<file path="config.mk">
export PLATFORM = asap7
export DESIGN_NAME = controle_relogio
export DESIGN_NICKNAME = d
export VERILOG_FILES = /design/src/rtl/relogio_pkg.sv /design/src/rtl/detector_botao.sv /design/src/rtl/controle_relogio.sv
export SDC_FILE = /design/constraint.sdc
export NUM_CORES = 1
export LEC_CHECK = 0
export ABC_AREA = 1
export BUFFER_PORTS_ARGS = -buffer_cell BUFx2_ASAP7_75t_R
export CORE_ASPECT_RATIO = 0.7
export CORE_UTILIZATION = 55
export CORNER = TC
export DETAILED_ROUTE_END_ITERATION = 12
export GPL_TIMING_DRIVEN = 0
export PLACE_DENSITY = 0.71
export SLEW_MARGIN = 20
export SYNTH_ARGS = -nofsm -noshare
export SYNTH_HDL_FRONTEND = slang
export SYNTH_SLANG_ARGS = --single-unit
export TNS_END_PERCENT = 5
</file>
<file path="constraint.sdc">
# times in ps, capacitances in fF
create_clock -name clk -period 390 [get_ports clk]
set_clock_uncertainty 15 [all_clocks]
set_input_delay 0 -clock clk [delete_from_list [all_inputs] [get_ports clk]]
set_output_delay 0 -clock clk [all_outputs]
set_load 2 [all_outputs]
</file>
<file path="src/rtl/relogio_pkg.sv">
// rtl/relogio_pkg.sv - shared mode type and counter sizing for the clock controller
package relogio_pkg;

  typedef enum logic [1:0] {
    RUN      = 2'd0,
    SET_HORA = 2'd1,
    SET_MIN  = 2'd2
  } modo_t;

  function automatic int cnt_w(input int max_val);
    return $clog2(max_val) + 1;
  endfunction

endpackage

</file>
<file path="src/rtl/detector_botao.sv">
// rtl/detector_botao.sv - button capture, press detection and optional auto-repeat
module detector_botao
  import relogio_pkg::*;
#(
  parameter bit REPEAT_EN     = 1'b0,
  parameter int REPEAT_DELAY  = 1,
  parameter int REPEAT_PERIOD = 1
) (
  input  logic clk,
  input  logic rst,
  input  logic btn,
  input  logic clr,
  output logic evento
);

  localparam int RMAX = (REPEAT_DELAY > REPEAT_PERIOD) ? REPEAT_DELAY : REPEAT_PERIOD;
  localparam int RW = cnt_w(RMAX);
  localparam logic [RW-1:0] DELAY_V  = RW'(REPEAT_DELAY);
  localparam logic [RW-1:0] PERIOD_V = RW'(REPEAT_PERIOD);
  localparam logic [RW-1:0] FIRE_V   = RW'(1);

  logic          btn_r;
  logic          btn_d;
  logic [RW-1:0] rep_cnt;
  logic          press;
  logic          rep_fire;

  assign press    = btn_r & ~btn_d;
  // Zero means idle; a repeat fires on the cycle the count reaches one.
  assign rep_fire = REPEAT_EN && btn_r && (rep_cnt == FIRE_V);
  assign evento   = press | rep_fire;

  always_ff @(posedge clk or posedge rst) begin
    if (rst) begin
      btn_r   <= 1'b0;
      btn_d   <= 1'b0;
      rep_cnt <= '0;
    end else begin
      btn_r <= btn;
      btn_d <= btn_r;
      if (!REPEAT_EN || clr || !btn_r) begin
        rep_cnt <= '0;
      end else if (press) begin
        rep_cnt <= DELAY_V;
      end else if (rep_fire) begin
        rep_cnt <= PERIOD_V;
      end else if (rep_cnt != '0) begin
        rep_cnt <= rep_cnt - 1'b1;
      end
    end
  end

endmodule

</file>
<file path="src/rtl/controle_relogio.sv">
// rtl/controle_relogio.sv - mode FSM, one-second prescaler and blink control for the clock
module controle_relogio
  import relogio_pkg::*;
#(
  parameter int TICK_DIV      = 50_000_000,
  parameter int REPEAT_DELAY  = 25_000_000,
  parameter int REPEAT_PERIOD = 10_000_000,
  parameter int BLINK_HALF    = 25_000_000
) (
  input  logic  clk,
  input  logic  rst,
  input  logic  btn_mode,
  input  logic  btn_inc,
  input  logic  seg_wrap,
  input  logic  min_wrap,
  output logic  seg_inc,
  output logic  min_inc,
  output logic  hora_inc,
  output logic  seg_clr,
  output modo_t modo,
  output logic  blank_hora,
  output logic  blank_min
);

  localparam int PW = cnt_w(TICK_DIV - 1);
  localparam int BW = cnt_w(BLINK_HALF - 1);
  localparam logic [PW-1:0] PRESC_MAX = PW'(TICK_DIV - 1);
  localparam logic [BW-1:0] BLINK_MAX = BW'(BLINK_HALF - 1);

  logic          mode_ev;
  logic          inc_ev;
  logic          inc_ok;
  logic          em_set;
  logic          tick;
  modo_t         modo_n;
  logic [PW-1:0] presc;
  logic [PW-1:0] presc_n;
  logic [BW-1:0] blink_cnt;
  logic [BW-1:0] blink_cnt_n;
  logic          blink;
  logic          blink_n;

  detector_botao #(
    .REPEAT_EN(1'b0)
  ) u_det_mode (
    .clk    (clk),
    .rst    (rst),
    .btn    (btn_mode),
    .clr    (1'b0),
    .evento (mode_ev)
  );

  // A mode press also clears the increment repeat so a held button needs a fresh press.
  detector_botao #(
    .REPEAT_EN    (1'b1),
    .REPEAT_DELAY (REPEAT_DELAY),
    .REPEAT_PERIOD(REPEAT_PERIOD)
  ) u_det_inc (
    .clk    (clk),
    .rst    (rst),
    .btn    (btn_inc),
    .clr    (mode_ev),
    .evento (inc_ev)
  );

  assign em_set = (modo == SET_HORA) || (modo == SET_MIN);
  assign inc_ok = inc_ev && !mode_ev && em_set;
  assign tick   = (modo == RUN) && (presc == PRESC_MAX);

  always_comb begin
    modo_n = modo;
    case (modo)
      RUN:      if (mode_ev) modo_n = SET_HORA;
      SET_HORA: if (mode_ev) modo_n = SET_MIN;
      SET_MIN:  if (mode_ev) modo_n = RUN;
      default:  modo_n = RUN;
    endcase
  end

  always_comb begin
    presc_n     = presc + 1'b1;
    blink_cnt_n = blink_cnt + 1'b1;
    blink_n     = blink;
    if (modo != RUN || mode_ev || tick) presc_n = '0;
    if (!em_set || mode_ev || inc_ok) begin
      blink_cnt_n = '0;
      blink_n     = 1'b0;
    end else if (blink_cnt == BLINK_MAX) begin
      blink_cnt_n = '0;
      blink_n     = ~blink;
    end
  end

  always_ff @(posedge clk or posedge rst) begin
    if (rst) begin
      modo       <= RUN;
      presc      <= '0;
      blink_cnt  <= '0;
      blink      <= 1'b0;
      seg_inc    <= 1'b0;
      min_inc    <= 1'b0;
      hora_inc   <= 1'b0;
      seg_clr    <= 1'b0;
      blank_hora <= 1'b0;
      blank_min  <= 1'b0;
    end else begin
      modo       <= modo_n;
      presc      <= presc_n;
      blink_cnt  <= blink_cnt_n;
      blink      <= blink_n;
      seg_inc    <= tick;
      min_inc    <= (tick && seg_wrap) || (inc_ok && modo == SET_MIN);
      hora_inc   <= (tick && seg_wrap && min_wrap) || (inc_ok && modo == SET_HORA);
      seg_clr    <= mode_ev && (modo == SET_MIN);
      blank_hora <= blink_n && (modo_n == SET_HORA);
      blank_min  <= blink_n && (modo_n == SET_MIN);
    end
  end

endmodule
</file>
# == Word-level counts from Yosys, hierarchy flattened ==
# Index checks and enable logic that the tools add are counted.
# classes
n_reduce_logical,26
add_sub_neg,3
eq_ne,7
mux,13
n_bitwise,6
# ops
cell,n
26-bit 2-to-1 mux,6
27-bit by 1-bit adder with 27-bit output (second input constant),1
27-bit by 26-bit == test with 1-bit output (second input constant),1
27-bit 2-to-1 mux,1
26-bit by 1-bit adder with 26-bit output (second input constant),1
26-bit by 1-bit == test with 1-bit output (second input constant),1
26-bit by 25-bit == test with 1-bit output (second input constant),1
26-bit nonzero test,1
26-bit by 1-bit subtractor with 26-bit output (second input constant),1
1-bit logical AND,11
1-bit logical OR,8
2-bit 2-to-1 mux,3
2-bit one-hot mux with 3 select lines,1
2-bit by 1-bit == test with 1-bit output (second input constant),2
2-bit == test (second input constant),2
4-bit nonzero test,1
1-bit zero test,3
1-bit NOT,3
1-bit AND,2
2-bit zero test,1
1-bit 2-to-1 mux,2
2-bit nonzero test,1
1-bit OR,1
# totals
word_cells,70
out_inout_bits,8
register_bits,92
in_bits,6

# == Depth between registers and ports, before layout ==
# Gate-level depths: netlist of the first run.
# depth
depth_word,8
ltp_mapped,9
mapped_depth_nobuf,9

# == Cells and area by module ==
# A second synthesis of the first run with hierarchy kept.
# unflattened
cells_unflattened,626
area_unflattened_um2,87.655
# by_module_without_submodules
module,cells_per_inst,area_per_inst_um2,seq_area_each_um2,n_inst
controle_relogio,422,57.649,23.503,1
detector_botao (u_det_inc),197,28.898,10.614,1
detector_botao (u_det_mode),7,1.108,0.758,1

# == Worst setup path after synthesis of the first run ==
# No wires, ideal clock.
# synth_path
kind,register to register
start,register u_det_inc.rep_cnt[2]
end,register u_det_inc.rep_cnt[20]
t_required_ps,349.2
synth_period_minus_slack_ps,308.5
path_slack_ps,81.5
arrival_ps,267.7
setup_ps,25.8
path_buffers,1
stages_incl_launch_ff,9
cell_sequence,DFFASRHQNx1 -> NAND2x2 -> NOR2x2 -> NAND2x2 -> NOR2x2 -> NAND3x1 -> OAI21x1 -> BUFx6f -> AOI21x1
# synth_between
elab_chain_cells,5
elab_cells_between_ends,9
cone_classes,add/sub: 1; eq/ne: 1; mux: 4; reduce/logical: 3
# synth_lines
item,line_no,rtl
"start, declared",detector_botao.sv:24,logic [RW-1:0] rep_cnt;
"start signal, assigned",detector_botao.sv:48,rep_cnt <= rep_cnt - 1'b1;
26-bit by 1-bit subtractor with 26-bit output or 26-bit by 1-bit == test with 1-bit output (tied branches),"detector_botao.sv:48, detector_botao.sv:30",
26-bit 2-to-1 mux or 1-bit logical AND (tied branches),"detector_botao.sv:47, detector_botao.sv:30",
26-bit 2-to-1 mux,detector_botao.sv:45,end else if (rep_fire) begin
26-bit 2-to-1 mux,detector_botao.sv:43,end else if (press) begin
26-bit 2-to-1 mux,detector_botao.sv:41,if (!REPEAT_EN || clr || !btn_r) begin
# Parallel ways exist; a longest one is shown, timed or not. The select of a mux whose other input is x is not followed.
# A chain may end at the register's enable or synchronous reset.

# == Worst setup path in the final report of the first run ==
# layout_path
start,register u_det_inc.rep_cnt[8]
end,register blink_cnt[23]
# layout_between
elab_chain_cells,7
# layout_lines
item,line_no,rtl
26-bit by 1-bit == test with 1-bit output,detector_botao.sv:30,assign rep_fire = REPEAT_EN && btn_r && (rep_cnt == FIRE_V);
1-bit logical AND,detector_botao.sv:30,
1-bit OR,detector_botao.sv:31,assign evento = press | rep_fire;
1-bit logical AND (2 in a row),controle_relogio.sv:67,assign inc_ok = inc_ev && !mode_ev && em_set;
1-bit logical OR,controle_relogio.sv:85,if (!em_set || mode_ev || inc_ok) begin
26-bit 2-to-1 mux,controle_relogio.sv:85,
named net blink_cnt_n[23],controle_relogio.sv:39,logic [BW-1:0] blink_cnt_n;
"end signal, assigned",controle_relogio.sv:109,blink_cnt <= blink_cnt_n;
"end, declared",controle_relogio.sv:38,logic [BW-1:0] blink_cnt;
# The timed path passes the listed nets, and every way through them passes these cells.

==> impl_results.rst, run 1 <==
.. list-table::
   :header-rows: 1

   * - Metric
     - Value
   * - Maximum clock path buffer count
     - 2
   * - Setup repair after global routing missed its margin
     - false
   * - Average cell area after synthesis
     - 0.135 um2
   * - Leftover overflow at the end of global routing
     - 0
   * - Post-Route WL
     - 1390 um
   * - Clock-pin transition on the worst setup and hold timing paths
     - 27 ps
   * - Synth unique cells
     - 31
   * - Largest stage delay, worst path
     - 80 ps
   * - M3 Track Usage GR
     - 0.173
   * - Site Rows
     - 38
   * - Leak Pwr
     - 62.5 nW
   * - CTS root buffer
     - BUFx4_ASAP7_75t_R
   * - Number of cells upsized or downsized after cts
     - 0
   * - DPL Wire Length
     - 1070 um
   * - Footprint of the multi-input gates
     - 44.2 um2
   * - Number of clock buffers inserted by TritonCTS
     - 9
   * - Worst Path Arrival
     - 373 ps
   * - Start-to-end type of the worst setup path
     - reg -> reg
   * - Pin count of the biggest net entering global routing
     - 29
   * - Die Outline Area
     - 208 um2
   * - Path category of the worst min-delay check
     - in -> async
   * - Remaining antenna violation count
     - 0
   * - Total global-route track usage
     - 0.0868
   * - Final-report max-slew violation count
     - 0
   * - DRC violations left
     - 0
   * - Worst path required time
     - 423 ps
   * - # fillers
     - 815
   * - Violation count after the first detailed-routing iteration
     - 101
   * - Internal Pwr Total
     - 385 uW
   * - Total non-filler cell area in the finished layout
     - 96.3 um2
   * - Net load switching power
     - 270 uW
   * - Sink count of the clock tree
     - 92
   * - Count of max-cap constraint violations
     - 0
   * - Synth Warn #
     - 1
   * - DP Cell Count
     - 806
   * - Crit path top cell by count
     - AOI21x1_ASAP7_75t_R
   * - Async set-reset flop share out of synthesis
     - 1.00
   * - TritonCTS clock tree
     - built
   * - Peak VDD IR
     - 3.02 mV
   * - Critical Path Fanout Max
     - 10
   * - Nets@finish
     - 772
   * - Comb power frac
     - 0.385
   * - Part of the power in registers
     - 0.328
   * - Startpoint class of the critical path
     - flop
   * - Level count of the clock H-tree
     - 3
   * - Most common flop cell mapped by yosys
     - DFFASRHQNx1_ASAP7_75t_R
   * - GRT busiest layer
     - M2
   * - Flop-to-flop setup slack
     - 50 ps
   * - Global-route track usage on M4
     - 0.0213
   * - Cell family with most CP delay
     - simple AND/OR/NAND/NOR gates
   * - First-pass iteration count of the detailed router
     - 3
   * - Global-route wire length before repair
     - 2360 um
   * - Ratio of cells with drive above 1 in the final layout
     - 0.204
   * - Result of the run
     - finished, final reports clean
   * - Non-Filler Instances
     - 847
   * - Sum of negative setup slack
     - 0 ps
   * - Count of mapped cells out of synthesis
     - 623
   * - Area inside the core boundary
     - 151 um2
   * - Via Count
     - 5378
   * - Number of diodes added for antenna fixing
     - 0
   * - Total buffers and inverters traversed by the critical path
     - 1
   * - Global Route M2 Usage
     - 0.214
   * - Count of input and output buffers
     - 13
   * - Remaining max-slew budget at the tightest pin
     - 0.653
   * - GPL Wtd Cong
     - 0.548
   * - Fin crit period
     - 340 ps
   * - Placed cell area
     - 92.4 um2
   * - Max stage delay cell, worst path
     - DFFASRHQNx1_ASAP7_75t_R
   * - Seq. cell area
     - 34.9 um2
   * - Reg2Reg Depth
     - 8
   * - Slew @ Worst Pin
     - 111 ps
   * - Post-Syn Area
     - 84.3 um2
   * - Initial standard-cell utilization of the core
     - 0.557
   * - Chip width
     - 16.8 um
   * - Worst slack on hold paths
     - 2.17 ps
   * - Proportion of power drawn by the clock network
     - 0.286
   * - Sequential fraction of the synthesis area
     - 0.414
   * - I/O pin cnt
     - 14
   * - Switching share of power
     - 0.413
   * - Detailed-route wire length per cell
     - 1.64 um
   * - FF-to-FF Start
     - u_det_inc.rep_cnt[8]
   * - Final Setup Violations
     - 0
   * - Number of global-route vias before repair
     - 5082
   * - Die height
     - 12.4 um
   * - Ratio of final minimum period to clock period
     - 0.873
   * - Pwr Density
     - 6810 mW/mm2
   * - Critical path capture point type
     - flop
   * - Syn-to-layout area delta
     - 14.2%
   * - Drt via density
     - 6.35
   * - Post-CTS Setup Repair Bufs
     - 0
   * - Clock network latency to the later pin of the worst-skew pair
     - 66 ps
   * - Endpoint of the most critical register-to-register path
     - blink_cnt[23]
   * - Maximum clock frequency
     - 2940 MHz
   * - Register bit total from synthesis
     - 92
   * - Final hold violation count
     - 0
   * - Crit path cell chain
     - NAND2x2 > NOR2x2 > NAND2x1 > NOR2x1 > AOI21x1 > NAND3x2 > BUFx12f > AOI21x1
what timing repair did:
| action | in CTS | in global routing |
|---|---|---|
| endpoints found under the hold margin | 96 | 0 |
| hold buffers | 25 | 0 |
| setup endpoints to repair | 0 | 0 |
cells by family after synthesis:
| kind of cell | synth area share |
|---|---|
| compound gates | 0.103 |
| xor+xnor | 0.0418 |
| buf+inv | 0.0616 |
| flops | 0.414 |
| other cells | 0.000519 |
| simple gates | 0.380 |
layout by cell type (no fill, tap or decap), drive strengths merged:
cell type	n
NAND2	109
NOR2	105
INV	99
DFFASRHQN	92
TIEHI	92
BUF	63
AND3	40
AOI21	30
AND2	29
XOR2	18
AO21	16
NAND3	16
OAI21	14
NOR3	9
OA21	9
AOI211	7
OR2	6
OR3	5
XNOR2	4
OR4	4
AND5	2
AND4	2
cells in the mapped netlist (4+ instances only):
cell type / number / area, um2
DFFASRHQNx1_ASAP7_75t_R: 92 / 34.9
AOI211x1_ASAP7_75t_R: 7 / 1.22
NAND3x1_ASAP7_75t_R: 14 / 2.25
OA21x2_ASAP7_75t_R: 9 / 0.919
NAND2x1_ASAP7_75t_R: 101 / 8.84
OR4x1_ASAP7_75t_R: 4 / 0.408
NOR2x2_ASAP7_75t_R: 11 / 1.60
NOR3x1_ASAP7_75t_R: 9 / 1.44
XOR2x2_ASAP7_75t_R: 18 / 2.89
AND2x2_ASAP7_75t_R: 28 / 2.45
OAI21x1_ASAP7_75t_R: 14 / 1.63
OR3x1_ASAP7_75t_R: 5 / 0.437
NAND2x2_ASAP7_75t_R: 8 / 1.17
NOR2x1_ASAP7_75t_R: 94 / 8.22
OR2x2_ASAP7_75t_R: 6 / 0.525
INVx2_ASAP7_75t_R: 4 / 0.233
XNOR2x2_ASAP7_75t_R: 4 / 0.642
AOI21x1_ASAP7_75t_R: 30 / 3.50
AND3x1_ASAP7_75t_R: 40 / 3.50
AO21x1_ASAP7_75t_R: 16 / 1.40
INVx1_ASAP7_75t_R: 93 / 4.07
sequential cells by signal, summed over array words and instances, names as in the netlist:
signal             count
min_inc                1
presc                 27
u_det_inc.btn_d        1
blank_min              1
u_det_mode.btn_d       1
u_det_mode.btn_r       1
seg_inc                1
hora_inc               1
seg_clr                1
blank_hora             1
u_det_inc.btn_r        1
u_det_inc.rep_cnt     26
modo                   2
blink                  1
blink_cnt             26
through the flow:
stage	power (mW)	setup slack, ps	utilization
after global placement	0.463	48.2	0.605
after CTS	0.659	53.1	0.636
after detailed placement	0.469	52.3	0.611
final	0.655	49.6	0.636
after global routing	0.680	39.9	0.636
after floorplan	0.434	81.5	-
worst max path at each step:
stage,startpoint,end,slack [ps],cells past startpoint
5_1_grt,u_det_inc.rep_cnt[2],u_det_inc.rep_cnt[19],40,8
2_1_floorplan,u_det_inc.rep_cnt[2],u_det_inc.rep_cnt[20],82,8
4_1_cts,u_det_inc.rep_cnt[8],blink_cnt[23],53,8
3_5_place_dp,u_det_inc.rep_cnt[2],u_det_inc.rep_cnt[20],52,8
3_3_place_gp,rst,blink_cnt[20],48,2
6_report,u_det_inc.rep_cnt[8],blink_cnt[23],50,8
cell type report:
cell class / instances / area share
multi-input cells: 425 / 0.459
flip-flops and latches: 92 / 0.362
inverters: 98 / 0.0457
tie cells: 92 / 0.0418
repair buffers: 41 / 0.0382
well taps: 76 / 0.0230
clock buffers: 15 / 0.0203
plain buffers: 7 / 0.00848
clock inverters: 1 / 0.00106
metal layers:
metal  vias up  wire (um)  part of all wire
M1        2130          -                 -
M2        3027        607              0.44
M3         200        693              0.50
M4          21         74             0.053
M5           0         17             0.012
M6           0          0                 0
M7           -          0                 0
worst reg2reg max path, stage delays in order, from the launching register on:
cell and delay, ps:
DFFASRHQNx1_ASAP7_75t_R 80, NAND2x2_ASAP7_75t_R 30, NOR2x2_ASAP7_75t_R 23, NAND2x1_ASAP7_75t_R 30, NOR2x1_ASAP7_75t_R 21, AOI21x1_ASAP7_75t_R 44
NAND3x2_ASAP7_75t_R 33, BUFx12f_ASAP7_75t_R 31, AOI21x1_ASAP7_75t_R 19
power groups by stage:
| stage | Clock, mW | Combinational, mW | Sequential (mW) |
|---|---|---|---|
| floorplan | 0 | 0.216 | 0.218 |
| global placement | 0 | 0.242 | 0.220 |
| detailed placement | 0 | 0.248 | 0.221 |
| CTS | 0.191 | 0.253 | 0.215 |
| global route | 0.198 | 0.265 | 0.217 |
| finish | 0.188 | 0.252 | 0.215 |
Power figures use the tool's default switching activity.
==> inputs of run 2 (changes only) <==
CORE_UTILIZATION = 30   (was 55)
PLACE_DENSITY = 0.44   (was 0.71)
clock period = 405 ps   (was 390 ps; I/O delays follow)
==> run 2 against run 1 <==
  * Largest power group unchanged
  * Global-route usage down 3.1 points
  * Clock-buffer cell count down 1
  * Utilization down 28 points
  * Cell count up 3.1%
  * Critical endpoint is now blink_cnt[14]
  * Register-to-register slack better by 16 ps
==> impl_results.rst, run 2 (synthesis gave the netlist of run 1 again) <==
.. list-table::
   :header-rows: 1

   * - Metric
     - Value
   * - Worst Path Arrival
     - 374 ps
   * - Final hold violation count
     - 0
   * - Total global-route track usage
     - 0.0560
   * - Final worst-path setup slack
     - 65.3 ps
   * - Via Count
     - 5276
   * - Final Setup Violations
     - 0
   * - Drt via density
     - 6.04
   * - Area inside the core boundary
     - 275 um2
   * - Number of global-route vias before repair
     - 5031
   * - Pre-CTS worst setup slack
     - 64.5 ps
   * - Biggest register
     - presc
   * - Worst path required time
     - 439 ps
   * - Crit path top cell by count
     - NOR2x1_ASAP7_75t_R
   * - Die height
     - 16.0 um
   * - Max stage delay cell, worst path
     - DFFASRHQNx1_ASAP7_75t_R
   * - Global-route wire length before repair
     - 2550 um
   * - Clock network latency to the later pin of the worst-skew pair
     - 68 ps
   * - DPL Wire Length
     - 1150 um
   * - Clock-pin transition on the worst setup and hold timing paths
     - 29 ps
   * - Pin count of the biggest net entering global routing
     - 47
   * - Placed cell area
     - 93.1 um2
   * - Final-report max-slew violation count
     - 0
   * - Most frequent standard cell in the layout excluding fill and tap cells
     - NAND2x1_ASAP7_75t_R
   * - Sum of negative setup slack
     - 0 ps
   * - Part of the power in registers
     - 0.331
   * - Sink count of the clock tree
     - 92
   * - Start-to-end type of the worst setup path
     - reg -> reg
   * - Nets@finish
     - 772
   * - I/O pin cnt
     - 14
   * - Ratio of cells with drive above 1 in the final layout
     - 0.204
   * - Leftover overflow at the end of global routing
     - 0
   * - Level count of the clock H-tree
     - 3
   * - Initial standard-cell utilization of the core
     - 0.306
   * - Detailed-routed wire length on M4
     - 61 um
   * - Internal Pwr Total
     - 357 uW
   * - Number of cells upsized or downsized after cts
     - 0
   * - First-pass iteration count of the detailed router
     - 3
   * - CTS root buffer
     - BUFx4_ASAP7_75t_R
   * - Number of clock buffers inserted by TritonCTS
     - 9
   * - Post-Route WL
     - 1550 um
   * - Ratio of final minimum period to clock period
     - 0.839
   * - Total M3 wirelength after detailed routing
     - 709 um
   * - Utilization of the core after routing
     - 0.352
   * - Remaining antenna violation count
     - 0
   * - Pwr Density
     - 6420 mW/mm2
   * - TritonCTS clock tree
     - built
   * - Total non-filler cell area in the finished layout
     - 96.9 um2
   * - Crit path cell chain
     - NAND2x2 > NOR2x2 > NAND2x1 > NOR2x1 > AOI21x1 > NAND3x2 > BUFx12f > NOR2x1
   * - Number of flip-flops under the largest register name
     - 27
   * - GPL Wtd Cong
     - 0.555
   * - Violation count after the first detailed-routing iteration
     - 70
   * - Count of input and output buffers
     - 13
   * - Chip width
     - 22.0 um
   * - Critical path capture point type
     - flop
   * - Switching share of power
     - 0.426
   * - Worst slack on hold paths
     - 9.09 ps
   * - Startpoint class of the critical path
     - flop
   * - Count of max-cap constraint violations
     - 0
   * - Result of the run
     - finished, final reports clean
   * - Setup repair after global routing missed its margin
     - false
   * - Largest stage delay, worst path
     - 79 ps
   * - Flop-to-flop setup slack
     - 65 ps
   * - Critical Path Fanout Max
     - 10
   * - Path category of the worst min-delay check
     - in -> reg
   * - Proportion of power drawn by the clock network
     - 0.276
   * - Comb power frac
     - 0.392
   * - Registers with the highest flip-flop counts
     - presc (27), blink_cnt (26), u_det_inc.rep_cnt (26)
   * - Site Rows
     - 51
   * - Net load switching power
     - 265 uW
   * - DRC violations left
     - 0
   * - Maximum clock path buffer count
     - 2
   * - Fin crit period
     - 340 ps
   * - M2 routed wirelength after detailed routing
     - 756 um
   * - Peak VDD IR
     - 1.75 mV
   * - Maximum clock frequency
     - 2940 MHz
   * - Syn-to-layout area delta
     - 14.9%
   * - Die Outline Area
     - 353 um2
   * - Number of diodes added for antenna fixing
     - 0
   * - Remaining max-slew budget at the tightest pin
     - 0.638
   * - Slew @ Worst Pin
     - 116 ps
   * - Commonest cells after routing, fill and taps aside
     - 101 x NAND2x1_ASAP7_75t_R, 94 x NOR2x1_ASAP7_75t_R, 92 x INVx1_ASAP7_75t_R, 92 x DFFASRHQNx1_ASAP7_75t_R, 92 x TIEHIx1_ASAP7_75t_R
   * - Detailed-route wire length per cell
     - 1.78 um
   * - Leak Pwr
     - 62.2 nW
run 2: worst paths after layout:
path                                      start                   end  cells past startpoint
setup / recovery           u_det_inc.rep_cnt[8]         blink_cnt[14]                      8
hold / removal                         seg_wrap               min_inc                      7
setup reg to reg           u_det_inc.rep_cnt[8]         blink_cnt[14]                      8
hold reg to reg                u_det_mode.btn_r      u_det_mode.btn_d                      1
max in group asynchronous                   rst  u_det_inc.rep_cnt[7]                      8
min in group asynchronous                   rst             presc[17]                      7
run 2: metrics by stage:
stage | instances | power [mW]
6_report | 873 | 0.622
5_1_grt | 873 | 0.653
4_1_cts | 873 | 0.633
3_5_place_dp | 831 | 0.454
3_3_place_gp | 829 | 0.451
2_1_floorplan | 714 | 0.418
run 2: power by group through the flow:
stage	Sequential (mW)	Clock (mW)	Combinational (mW)
final	0.206	0.172	0.244
after global routing	0.208	0.186	0.260
after CTS	0.206	0.179	0.247
after detailed placement	0.212	0	0.242
after global placement	0.212	0	0.239
after floorplan	0.210	0	0.208
run 2: cell type report:
class,instances,area (um2)
plain buffers,7,0.816
clock buffers,14,1.68
clock inverters,2,0.160
fillers,1363,178
inverters,98,4.42
multi-input cells,425,44.2
flip-flops and latches,92,34.9
well taps,102,2.97
tie cells,92,4.02
repair buffers,41,3.72
run 2: routing by layer:
metal	up-vias	global-route usage	part of all wire
M5	0	0.0116	0.015
M4	20	0.0159	0.039
M1	2129	-	-
M6	0	0	0
M2	3004	0.146	0.49
M3	123	0.101	0.46
M7	-	0	0
run 2: timing repair:
item / in CTS / in global routing
endpoints found under the hold margin: 96 / 0
setup buffers: 0 / 0
hold buffers: 26 / 0
run 2: worst max-delay path: cells and delay by family, from the launching register on:
kind	cells	cell delay, ps
AO/OA/AOI/OAI	1	44
buffers and inverters	1	30
flip-flops	1	79
AND/OR/NAND/NOR	6	146
==> inputs of run 3 (changes only) <==
ABC_AREA = 0   (was 1)
clock period = 340 ps   (was 405 ps; I/O delays follow)
==> run 3 against run 2 <==
  * Wire length down 15%
  * Maximum frequency up 0.60%
  * Clock power up 16%
  * Cell area down 15%
  * Critical path depth down 3
  * Hold slack better by 6.2 ps
  * Sequential power up 20%
  * Critical endpoint is now presc[22]
==> impl_results.rst, run 3 <==
.. list-table::
   :header-rows: 1

   * - Metric
     - Value
   * - Result of the run
     - finished, final reports clean
   * - Sum of negative setup slack
     - 0 ps
   * - Most common flop cell mapped by yosys
     - DFFASRHQNx1_ASAP7_75t_R
   * - Number of global-route vias before repair
     - 4132
   * - Total global-route track usage
     - 0.0572
   * - Final Setup Violations
     - 0
   * - Pin count of the biggest net entering global routing
     - 40
   * - Count of input and output buffers
     - 13
   * - Final hold violation count
     - 0
   * - Drt via density
     - 6.58
   * - Violation count after the first detailed-routing iteration
     - 145
   * - Slew @ Worst Pin
     - 114 ps
   * - Die height
     - 14.6 um
   * - Final worst-path setup slack
     - 2.35 ps
   * - Global-route wire length before repair
     - 2130 um
   * - Path category of the worst min-delay check
     - in -> reg
   * - Via Count
     - 4511
   * - Detailed-route wire length per cell
     - 1.92 um
   * - Comb power frac
     - 0.387
   * - Biggest area consumer among synthesized cells
     - DFFASRHQNx1_ASAP7_75t_R
   * - Peak VDD IR
     - 2.33 mV
   * - Average cell area after synthesis
     - 0.160 um2
   * - TritonCTS clock tree
     - built
   * - # fillers
     - 1078
   * - Post-Route WL
     - 1320 um
   * - Remaining max-slew budget at the tightest pin
     - 0.642
   * - Count of mapped cells out of synthesis
     - 426
   * - Level count of the clock H-tree
     - 3
   * - Largest stage delay, worst path
     - 77 ps
   * - Startpoint class of the critical path
     - flop
   * - Crit path cell chain
     - OR5x1 > OR4x2 > OR4x1 > XOR2x2 > AND2x2
   * - Switching share of power
     - 0.375
   * - Clock network latency to the later pin of the worst-skew pair
     - 67 ps
   * - Leftover overflow at the end of global routing
     - 0
   * - Most common cell in the synthesized netlist
     - DFFASRHQNx1_ASAP7_75t_R
   * - Post-Syn Area
     - 68.2 um2
   * - Register bit total from synthesis
     - 92
   * - Area inside the core boundary
     - 223 um2
   * - CTS root buffer
     - BUFx4_ASAP7_75t_R
   * - Count of max-cap constraint violations
     - 0
   * - Syn-to-layout area delta
     - 20.5%
   * - DPL Wire Length
     - 890 um
   * - Top-area cell type share of the netlist area
     - 0.511
   * - Clock-pin transition on the worst setup and hold timing paths
     - 29 ps
   * - Die Outline Area
     - 293 um2
   * - Sequential fraction of the synthesis area
     - 0.511
   * - Pre-CTS worst setup slack
     - -15.9 ps
   * - Reg2Reg Depth
     - 5
   * - Maximum clock path buffer count
     - 2
   * - Utilization of the core after routing
     - 0.368
   * - Cells on Worst Hold Path
     - 7
   * - Initial standard-cell utilization of the core
     - 0.306
   * - Async set-reset flop share out of synthesis
     - 1.00
   * - Max stage delay cell, worst path
     - DFFASRHQNx1_ASAP7_75t_R
   * - DRC violations left
     - 0
   * - Global Route M2 Usage
     - 0.142
   * - Synth cell count leaders
     - 92 x DFFASRHQNx1_ASAP7_75t_R, 54 x AND3x1_ASAP7_75t_R, 32 x NAND2x1_ASAP7_75t_R
   * - Critical path capture point type
     - flop
   * - Remaining antenna violation count
     - 0
   * - Number of clock buffers inserted by TritonCTS
     - 9
   * - Critical Path Fanout Max
     - 7
   * - I/O pin cnt
     - 14
   * - Internal Pwr Total
     - 457 uW
   * - Start-to-end type of the worst setup path
     - reg -> reg
   * - Site Rows
     - 46
   * - Registers with the highest flip-flop counts
     - presc (27), blink_cnt (26), u_det_inc.rep_cnt (26)
   * - Nets@finish
     - 595
   * - Synth Warn #
     - 1
   * - Net load switching power
     - 274 uW
   * - Number of flip-flops under the largest register name
     - 27
   * - Biggest register
     - presc
   * - Synth unique cells
     - 30
   * - Flop-to-flop setup slack
     - 2 ps
   * - M3 Track Usage GR
     - 0.107
   * - GRT busiest layer
     - M2
   * - Number of diodes added for antenna fixing
     - 0
   * - Setup repair after global routing missed its margin
     - true
   * - Sink count of the clock tree
     - 92
   * - Worst path required time
     - 375 ps
   * - Final-report max-slew violation count
     - 0
   * - Proportion of power drawn by the clock network
     - 0.273
   * - Ratio of cells with drive above 1 in the final layout
     - 0.343
   * - Part of the power in registers
     - 0.340
   * - Ratio of final minimum period to clock period
     - 0.993
   * - First-pass iteration count of the detailed router
     - 3
   * - Worst Path Arrival
     - 373 ps
   * - Leak Pwr
     - 57.8 nW
   * - GPL Wtd Cong
     - 0.537
   * - Global-route track usage on M4
     - 0.0175
   * - Fin crit period
     - 338 ps
   * - Maximum clock frequency
     - 2960 MHz
   * - Top post-synthesis cells by area
     - DFFASRHQNx1_ASAP7_75t_R 51%, AND3x1_ASAP7_75t_R 6.9%, NAND2x1_ASAP7_75t_R 4.1%, XNOR2x2_ASAP7_75t_R 4.0%, XOR2x2_ASAP7_75t_R 4.0%
   * - Chip width
     - 20.0 um
   * - Pwr Density
     - 8890 mW/mm2
   * - Commonest cells after routing, fill and taps aside
     - 92 x DFFASRHQNx1_ASAP7_75t_R, 92 x TIEHIx1_ASAP7_75t_R, 53 x AND3x1_ASAP7_75t_R
-- run 3: cell families after synthesis --
group,after synthesis,share of synthesized area
flip-flops,92,0.511
buffers and inverters,37,0.0329
AO/OA/AOI/OAI,58,0.0959
other,1,0.000641
XOR/XNOR,35,0.0825
AND/OR/NAND/NOR,203,0.277
-- run 3: worst paths after layout --
path                                  start               end
setup reg to reg                   presc[8]         presc[22]
setup / recovery                   presc[8]         presc[22]
hold / removal                     btn_mode  u_det_mode.btn_r
hold reg to reg            u_det_mode.btn_r  u_det_mode.btn_d
min in group asynchronous               rst     blink_cnt[22]
max in group asynchronous               rst          hora_inc
-- run 3: layout make-up --
class                   count  area [um2]  area share
plain buffers              15        1.34      0.0163
clock buffers              12        1.47      0.0179
clock inverters             4       0.365     0.00443
inverters                  22        1.01      0.0122
multi-input cells         296        31.2       0.379
flip-flops and latches     92        34.9       0.424
well taps                  92        2.68      0.0326
tie cells                  92        4.02      0.0489
repair buffers             61        5.31      0.0645
-- run 3: metal layers --
metal	share of wire	vias up	routed length (um)
M1	-	1731	-
M2	0.48	2665	628
M3	0.47	94	618
M4	0.036	21	47
M5	0.017	0	23
M6	0	0	0
M7	0	-	0
-- run 3: per-stage QoR --
step	hold WS [ps]	area (um2)	cells	total power, mW
6_report	15.3	82.2	686	0.731
5_1_grt	10.8	82.2	686	0.765
4_1_cts	0.300	81.7	680	0.736
3_5_place_dp	-9.45	76.7	624	0.517
3_3_place_gp	-9.35	75.9	622	0.514
2_1_floorplan	-25.4	72.2	517	0.477
-- run 3: timing repair --
action,in CTS,in global routing
endpoints found under the hold margin,96,1
setup buffers,12,5
pin swaps,3,1
setup endpoints to repair,25,24
resized for setup,5,3
hold buffers,28,1
-- run 3: critical path: cells and delay by family, from the launching register on --
| family | cells | cell delay [ps] |
|---|---|---|
| flip-flops | 1 | 77 |
| XOR/XNOR | 1 | 39 |
| AND/OR/NAND/NOR | 4 | 188 |
-- run 3: power by group through the flow --
stage               sequential, mW  clock, mW  combinational (mW)
floorplan                    0.258          0               0.219
global placement             0.263          0               0.251
detailed placement           0.263          0               0.255
CTS                          0.249      0.206               0.281
global route                 0.250      0.215               0.299
finish                       0.248      0.200               0.283
